[src/rtl/pool_window_gen.sv]
// 2x2 stride-2 window generator: raster 1-bit pixels in, 4-bit windows out, one cycle after the bottom-right pixel.
// Input stalls only while a produced window is held unconsumed (in_ready = !out_valid || out_ready).
module pool_window_gen #(
  parameter int IMG_W = 28,
  parameter int IMG_H = 28
) (
  input  logic       clk,
  input  logic       n_rst,
  input  logic       in_valid,
  output logic       in_ready,
  input  logic       in_pixel,
  input  logic       in_sof,
  output logic       out_valid,
  input  logic       out_ready,
  output logic [3:0] out_window,
  output logic       frame_done
);
  localparam int CW = $clog2(IMG_W);
  localparam int RW = $clog2(IMG_H);
  localparam logic [CW-1:0] COL_LAST = CW'(IMG_W - 1);
  localparam logic [RW-1:0] ROW_LAST = RW'(IMG_H - 1);

  logic [CW-1:0]    col, cur_col, col_prev;
  logic [RW-1:0]    row, cur_row;
  logic [IMG_W-1:0] line_buf;
  logic             bottom_left;
  logic             accept, load;

  assign in_ready = !out_valid || out_ready;
  assign accept   = in_valid && in_ready;
  // sof overrides the counters so a misaligned stream resynchronises at the next frame start
  assign cur_col  = in_sof ? '0 : col;
  assign cur_row  = in_sof ? '0 : row;
  assign col_prev = cur_col - CW'(1);
  assign load     = accept && cur_row[0] && cur_col[0];

  always_ff @(posedge clk or negedge n_rst) begin
    if (!n_rst) begin
      col         <= '0;
      row         <= '0;
      line_buf    <= '0;
      bottom_left <= 1'b0;
      out_valid   <= 1'b0;
      out_window  <= '0;
      frame_done  <= 1'b0;
    end else begin
      frame_done <= 1'b0;
      if (out_valid && out_ready)
        out_valid <= 1'b0;
      if (accept) begin
        if (cur_col == COL_LAST) begin
          col <= '0;
          row <= (cur_row == ROW_LAST) ? '0 : cur_row + RW'(1);
        end else begin
          col <= cur_col + CW'(1);
          row <= cur_row;
        end
        if (!cur_row[0])
          line_buf[cur_col] <= in_pixel;
        else if (!cur_col[0])
          bottom_left <= in_pixel;
      end
      if (load) begin
        out_window <= {in_pixel, bottom_left, line_buf[cur_col], line_buf[col_prev]};
        out_valid  <= 1'b1;
        frame_done <= (cur_row == ROW_LAST) && (cur_col == COL_LAST);
      end
    end
  end
endmodule

[config.mk]
export PLATFORM = asap7
export DESIGN_NAME = pool_window_gen
export DESIGN_NICKNAME = d
export VERILOG_FILES = /design/src/rtl/pool_window_gen.sv
export SDC_FILE = /design/constraint.sdc
export NUM_CORES = 1
export LEC_CHECK = 0
export ABC_AREA = 1
export BUFFER_PORTS_ARGS = -buffer_cell BUFx4_ASAP7_75t_R
export CAP_MARGIN = 5
export CORE_UTILIZATION = 55
export CORNER = BC
export CTS_CLUSTER_DIAMETER = 40
export DETAILED_ROUTE_END_ITERATION = 10
export PLACE_DENSITY = 0.78
export SKIP_LAST_GASP = 1
export SLEW_MARGIN = 0
export SYNTH_ARGS = -nofsm -noshare
export SYNTH_HDL_FRONTEND = slang
export SYNTH_SLANG_ARGS = --single-unit
[constraint.sdc]
# times in ps, capacitances in fF
create_clock -name clk -period 236 [get_ports clk]
set_input_delay 11.8 -clock clk [delete_from_list [all_inputs] [get_ports clk]]
set_output_delay 11.8 -clock clk [all_outputs]
set_load 0.5 [all_outputs]
Word-level counts from Yosys, hierarchy flattened
Cells that the tools add are included.
{ "classes": {"addsub": 3, "order_cmp": 3, "eq_ne": 2, "mux": 15, "n_bitwise": 2, "reduce_logical": 11} }
{ "ops": {"columns": ["op", "n"], "rows": [
  ["28-bit bitwise mux", 1],
  ["5-bit 2-to-1 mux", 5],
  ["5-bit by 6-bit less-than comparator with 1-bit output, second input constant", 2],
  ["5-bit by 1-bit adder with 5-bit output, second input constant", 2],
  ["1-bit binary-select mux with 5-bit select", 2],
  ["5-bit == test, second input constant", 2],
  ["1-bit logical AND", 6],
  ["1-bit 2-to-1 mux", 6],
  ["1-bit demux with 5-bit select", 1],
  ["5-bit by 1-bit greater-or-equal comparator with 1-bit output, second input constant", 1],
  ["5-bit by 1-bit subtractor with 5-bit output, second input constant", 1],
  ["3-bit AND reduction", 1],
  ["1-bit NOT", 2],
  ["2-bit AND reduction", 1],
  ["2-bit nonzero test", 1],
  ["1-bit logical NOT", 1],
  ["1-bit logical OR", 1]
]} }
{ "totals": {"register_bits": 45, "in_bits": 6, "out_inout_bits": 7, "wordCells": 43} }

Longest topological paths before layout
Gate-level depths: netlist of run 1.
{ "logic_depth": {"word_depth": 6, "depth_mapped": 11, "ltp_nobuf": 9} }

Worst setup path after synthesis of run 1
Ideal clock, no wire load.
{ "synth_timing": {"path_kind": "register to register", "start": "register col[3]", "end": "register row[4]", "setup_time_ps": 15.0, "arrival_time_ps": 182.6, "required_ps": 221.0, "slack_ps": 38.4, "path_stages_with_launch": 10, "path_buffers": 0, "synth_period_minus_slack_ps": 197.6, "cell_sequence": "DFFASRHQNx1 > NOR2x2 > NAND2x2 > NOR2x2 > NAND2x2 > INVx2 > NAND2x2 > OA21x2 > NOR2x1 > OAI21x1"} }
{ "synth_between": {"elab_chain_len": 3} }
{ "synth_rtl": {"columns": ["element", "line", "source"], "rows": [
  ["from (decl)", "23", "logic [CW-1:0] col, cur_col, col_prev;"],
  ["from (signal assigned)", "55", "col <= cur_col + CW'(1);"],
  ["5-bit 2-to-1 mux", "32", "assign cur_col = in_sof ? '0 : col;"],
  ["5-bit == test", "51", "if (cur_col == COL_LAST) begin"],
  ["5-bit 2-to-1 mux", "51", null],
  ["to (signal assigned)", "53", "row <= (cur_row == ROW_LAST) ? '0 : cur_row + RW'(1);"],
  ["to (signal assigned)", "56", "row <= cur_row;"],
  ["to (decl)", "24", "logic [RW-1:0] row, cur_row;"]
]} }
Every way passes these cells.
A chain may end at the register's enable or synchronous reset.

Worst setup path after layout of run 1
{ "layout_timing": {"start": "register out_valid", "end": "register line_buf[4]"} }
{ "layout_between": {"elab_chain_len": 4} }
{ "layout_rtl": {"columns": ["element", "line", "source"], "rows": [
  ["from (decl)", "13", "output logic out_valid,"],
  ["from (signal assigned)", "43", "out_valid <= 1'b0;"],
  ["from (signal assigned)", "49", "out_valid <= 1'b0;"],
  ["from (signal assigned)", "65", "out_valid <= 1'b1;"],
  ["1-bit logical NOT", "29", "assign in_ready = !out_valid || out_ready;"],
  ["1-bit logical OR", "29", null],
  ["1-bit logical AND", "30", "assign accept = in_valid && in_ready;"],
  ["2-bit AND reduction (no line)", null, null],
  ["to (signal, indexed assignment)", "59", "line_buf[cur_col] <= in_pixel;"],
  ["to (decl)", "25", "logic [IMG_W-1:0] line_buf;"]
]} }
Every way passes these cells.

==> results of run 1 <==
-- per-layer routing --
layer	vias to the layer above	GRT usage	routed length, µm
M4	16	0.0147	74
M2	1923	0.214	360
M3	208	0.193	496
M7	-	0	0
M6	0	0	0
M1	1303	-	-
M5	0	0.0180	17
-- layout make-up --
class | instances | area share
multi-input combinational | 277 | 0.520
timing repair buffer | 27 | 0.0453
sequential | 45 | 0.312
inverter | 41 | 0.0341
tie | 45 | 0.0360
clock inverter | 1 | 0.00160
tap | 68 | 0.0362
clock buffer | 7 | 0.0152
-- state kept, by name, indices dropped and copies added, names as in the netlist --
signal,count
out_window,4
frame_done,1
bottom_left,1
col,5
out_valid,1
row,5
line_buf,28
-- cell families after synthesis --
kind of cell	Yosys count	share of synthesized area
buffers and inverters	61	0.0809
other	1	0.000882
xor gates and xnor gates	8	0.0262
AOI/OAI and AO/OA	103	0.229
and+or+nand+nor	166	0.319
DFF	45	0.344
-- tightest hold or removal path, delay by kind of cell --
| kind | cells | cell delay (ps) |
|---|---|---|
| buffers and inverters | 2 | 25 |
| and+or+nand+nor | 2 | 23 |
-- power by group --
part	internal, W	switching [W]
combinational	0.000123	0.000180
clock	0.0000896	0.000101
sequential	0.000256	0.0000332
-- cell usage after synthesis, types with 7 or more instances --
master / instances
OAI21x1: 31
NOR2x1: 65
INVx1: 36
AND3x1: 12
AOI21x1: 13
BUFx3: 8
NOR2x2: 7
NOR3x1: 7
BUFx2: 7
AO21x1: 24
OA21x2: 24
XOR2x2: 7
NAND2x1: 61
DFFASRHQNx1: 45
-- stage by stage --
step	util	worst slack, ps
finish	0.631	13.4
global route	0.631	7.41
CTS	0.631	18.2
detailed placement	0.617	23.1
global placement	0.617	26.0
floorplan	-	38.4
-- worst paths after layout --
kind                       slack (ps)           to      start
hold reg to reg                    41       row[1]     row[1]
min in group asynchronous          22  line_buf[6]      n_rst
setup reg to reg                   13  line_buf[4]  out_valid
hold / removal                      1    out_valid  out_ready
setup / recovery                   13  line_buf[4]  out_valid
max in group asynchronous         182       col[1]      n_rst
-- repair_timing --
action                     4_1_cts  5_1_grt
resized for setup                0        0
hold buffers                     4        0
setup endpoints to repair        0        0
setup buffers                    0        0
hold endpoints to repair        47        0
==> results.py, run 1 <==
metrics = {
    "worst_setup_path": {
        "crit_slowest_cell": "AND3x1",
        "crit_chain": "OR2x2 -> NAND2x2 -> NOR2x2 -> AND3x1 -> NAND2x1 -> NAND2x1 -> OA21x2",
        "crit_required_ps": 265,
        "critPathKind": "reg -> reg",
        "path_common_cell": "NAND2x1",
        "ff2ff_path_depth": 7,
        "cp-start-kind": "flop",
        "critPathTopFamily": "simple AND/OR/NAND/NOR gates",
        "cp_num_cells": 7,
        "endpoint_kind": "flop",
        "cp_slowest_stage_delay_ps": 51,
        "arrival_ps": 251,
        "worstPathMaxFanout": 12,
        "worst-path-buf-inv": 0,
    },
    "hold_path": {
        "holdPathStages": 4,
        "hp-class": "in -> reg",
    },
    "power": {
        "leakage_nw": 28.9,
        "ir_worst_vdd_uv": 4270,
        "power_per_cell_area_nw_per_um2": 14300,
        "power.total_w": 0.000783,
    },
    "timing": {
        "period_needed_ps": 223,
        "setup_violations": 0,
        "drv_slew": 0,
        "fin_setup_tns_ps": 0,
        "rsz0062_at_grt": "false",
        "finClkSkew_ps": 5.15,
        "holdWs_ps": 1.38,
        "tightest_slew_ps": 151,
        "slew_headroom": 0.528,
        "hold_viol_final": 0,
        "fmax_mhz": 4490,
        "fin_crit_sh": 0.943,
    },
    "route": {
        "ant_nets": 0,
        "wl_per_cell_um": 1.86,
        "dr.pass1.iters": 3,
        "drt_iter0_drc": 53,
        "vias_per_cell": 6.75,
        "vias": 3450,
        "route.detailed.drc": 0,
        "wirelength_um": 948,
    },
    "global_routing": {
        "grt_overflow_total": 0,
        "grt_start_max_net_pins": 46,
        "grt_usage": 0.0906,
        "grt_pass1_vias": 3193,
        "grt_pass1_wl_mm": 1.56,
    },
    "logic_synthesis": {
        "async_flop_share": 1.00,
        "yosys.area.top_type": "DFFASRHQNx1",
        "synth_top_area_share": 0.344,
        "syn_area_um2": 49.6,
        "synth_area_leaders": "DFFASRHQNx1, NOR2x1, NAND2x1, OAI21x1, OA21x2",
        "ys_seq_area_frac": 0.344,
        "ys.flop_type": "DFFASRHQNx1",
        "ys_ff_latch": 45,
        "syn_avg_cell_area_um2": 0.129,
        "synthCells": 384,
        "synth_warnings": 1,
        "synth_cell_type_count": 30,
    },
    "placed_design": {
        "portBuffers": 12,
        "post_dp_cell_area_um2": 53.5,
        "place_inst": 499,
        "place.gp.congestion": 0.583,
        "dpl.hpwl_um": 709,
    },
    "layout": {
        "final_cell_mix": "NOR2x1, NAND2x1, DFFASRHQNx1, TIEHIx1, INVx1",
        "ff_latch_area_um2": 17.1,
        "diodes": 0,
        "fillers": 500,
        "mostFrequentLayoutCell": "NOR2x1",
        "fin_nets": 448,
        "fin_cells": 511,
        "layout-drive-gt1-share": 0.201,
        "area_delta_synth_final_pct": 10.4,
        "multiInputGateArea_um2": 28.5,
        "fin_area_um2": 54.7,
    },
    "floorplan": {
        "die_y_um": 11.5,
        "dieArea_um2": 132,
        "ios": 13,
        "start_util": 0.571,
        "rows": 34,
        "die_w_um": 11.5,
        "core_area_um2": 86.8,
    },
    "cts": {
        "clock_latency_ps": 43,
        "numCtsBuffers": 5,
        "clk_pin_slew_ps": 34,
        "clock-sinks": 45,
        "cts_tree": "built",
        "clockRootBuffer": "BUFx2",
        "cts_max_level": 2,
        "cts_buffer_depth": 2,
    },
    "status": {
        "outcome": "finished clean",
    },
    "flow_run": {
        "maxCapViolations": 0,
    },
}
Note: power is estimated with default switching activity, not from simulation.
==> run 2, diff against run 1 <==
ABC_AREA = unset   (was 1)
==> results.py, run 2 <==
metrics = {
    "worst_setup_path": {
        "worstReg2RegStart": "col[0]",
        "critPathKind": "reg -> reg",
        "worstPathMaxFanout": 17,
        "cp_num_cells": 7,
        "rr_endpoint": "out_window[0]",
        "endpoint": "out_window[0]",
        "cp-start-kind": "flop",
        "critPathTopFamily": "flip-flops",
        "endpoint_kind": "flop",
        "r2r_slack_ps": 11,
        "crit_slowest_cell": "DFFASRHQNx1",
        "cp_slowest_stage_delay_ps": 63,
        "crit_chain": "BUFx6f -> AND2x2 -> XNOR2x2 -> OA21x2 -> OR3x1 -> AO32x1 -> AO21x2",
        "crit_path_start": "col[0]",
        "crit_required_ps": 275,
        "arrival_ps": 264,
        "worst-path-buf-inv": 1,
        "ff2ff_path_depth": 7,
    },
    "layout": {
        "largest_reg_flops": 28,
        "layout-drive-gt1-share": 0.290,
        "final_cell_mix": "AO21x1, DFFASRHQNx1, TIEHIx1",
        "fin_nets": 415,
        "top_regs": "line_buf x28, col x5, row x5",
        "area_delta_synth_final_pct": 11.9,
        "fillers": 422,
        "regMostFlops": "line_buf",
        "diodes": 0,
    },
    "logic_synthesis": {
        "synth_cell_type_count": 35,
        "synth_xor_area_frac": 0.0139,
        "synthCells": 350,
        "ys_seq_area_frac": 0.370,
        "syn_area_um2": 46.1,
        "synth_compound_area_frac": 0.266,
        "synth_comb_area_leader": "simple AND/OR/NAND/NOR gates",
        "synth_fa_ha_area_frac": 0,
        "yosys.area.top_type": "DFFASRHQNx1",
        "ys.flop_type": "DFFASRHQNx1",
        "synth_warnings": 1,
        "synth_top_area_share": 0.370,
        "syn_avg_cell_area_um2": 0.132,
        "yosys.area_share.simple": 0.287,
        "synth_area_leaders": "DFFASRHQNx1, AO21x1, AND3x1, OA21x2, NAND2x1",
        "async_flop_share": 1.00,
        "synth_common_cells": "AO21x1, DFFASRHQNx1, AND3x1",
        "ys_ff_latch": 45,
    },
    "hold_path": {
        "holdPathStages": 2,
        "hp-class": "in -> reg",
    },
    "floorplan": {
        "start_util": 0.567,
        "core_area_um2": 81.3,
        "die_w_um": 11.2,
        "ios": 13,
        "die_y_um": 11.2,
        "rows": 33,
        "dieArea_um2": 124,
    },
    "global_routing": {
        "grt_pass1_wl_mm": 1.55,
        "grt_pass1_vias": 3129,
        "grt_start_max_net_pins": 46,
        "grt_usage": 0.0968,
        "grt_overflow_total": 0,
    },
    "timing": {
        "rsz0062_at_grt": "false",
        "setup_violations": 0,
        "tightest_slew_ps": 148,
        "hold_viol_final": 0,
        "fin_setup_tns_ps": 0,
        "finClkSkew_ps": 4.09,
        "fmax_mhz": 4440,
        "drv_slew": 0,
        "fin_crit_sh": 0.954,
        "period_needed_ps": 225,
        "slew_headroom": 0.539,
    },
    "cts": {
        "cts_resized": 0,
        "clock-sinks": 45,
        "cts_tree": "built",
        "clock_latency_ps": 42,
        "numCtsBuffers": 5,
        "clk_pin_slew_ps": 31,
        "cts_buffer_depth": 2,
        "clockRootBuffer": "BUFx2",
        "cts_max_level": 2,
    },
    "route": {
        "dr.pass1.iters": 4,
        "wirelength_um": 956,
        "vias_per_cell": 7.28,
        "dr_wl_m4_um": 102,
        "ant_nets": 0,
        "wl_per_cell_um": 2.01,
        "wirelength_m2_um": 355,
        "top_layer": "M5",
        "route.detailed.drc": 0,
        "drt_iter0_drc": 104,
        "vias": 3463,
        "wl_m3_um": 480,
    },
    "flow_run": {
        "maxCapViolations": 0,
    },
    "placed_design": {
        "dpl.hpwl_um": 684,
        "portBuffers": 12,
        "place.gp.congestion": 0.578,
    },
    "power": {
        "ir_worst_vdd_uv": 5600,
        "leakage_nw": 28.3,
        "power_per_cell_area_nw_per_um2": 18400,
        "power.total_w": 0.000946,
    },
    "status": {
        "outcome": "finished clean",
    },
}
run 2: timing repair:
item	4_1_cts	5_1_grt
setup buffers	0	0
endpoints found under the hold margin	47	0
hold buffers	4	0
run 2: layer usage:
layer  track usage  up-vias
M2           0.228     1904
M6               0        0
M5          0.0200        0
M7               0        -
M4          0.0238       21
M3           0.198      240
M1               -     1298
run 2: kinds of logic after synthesis:
family	after synthesis
simple gates	143
compound gates	114
flops	45
buf+inv	43
xor+xnor	4
other cells	1
run 2: worst min path at each step:
| stage | startpoint | to | slack, ps |
|---|---|---|---|
| after floorplan | n_rst | bottom_left | -5 |
| after global placement | n_rst | line_buf[22] | 29 |
| after detailed placement | n_rst | line_buf[20] | 29 |
| after CTS | out_ready | out_valid | 4 |
| after global routing | out_ready | out_valid | 3 |
| final | in_pixel | line_buf[23] | 3 |
run 2: area by class of cell:
type	count	area, µm²	area share
inverter	20	0.889	0.0173
tie	45	1.97	0.0382
clock buffer	8	0.583	0.0113
tap	66	1.92	0.0373
timing repair buffer	31	3.00	0.0583
sequential	45	17.1	0.331
multi-input combinational	261	26.1	0.507
run 2: where the power goes:
part	internal, W	leakage (nW)	switching (W)
sequential	0.000306	5.27	0.0000594
combinational	0.000228	22.6	0.000216
clock	0.0000449	0.348	0.0000912
total	0.000579	28.3	0.000367
run 2: worst reg2reg max path: stages (launching register included):
cell and delay, ps:
DFFASRHQNx1 63, BUFx6f 25, AND2x2 27, XNOR2x2 30
OA21x2 18, OR3x1 20, AO32x1 22, AO21x2 18
run 2: metrics by stage:
step,hold slack (ps),instance area [µm²],instances,setup slack [ps],utilization
floorplan,-5.10,48.0,394,27.1,-
global placement,28.8,50.7,464,22.8,0.623
detailed placement,29.4,50.7,464,19.0,0.623
CTS,3.90,51.6,476,14.7,0.634
global route,2.63,51.6,476,9.05,0.634
finish,3.33,51.6,476,10.9,0.634
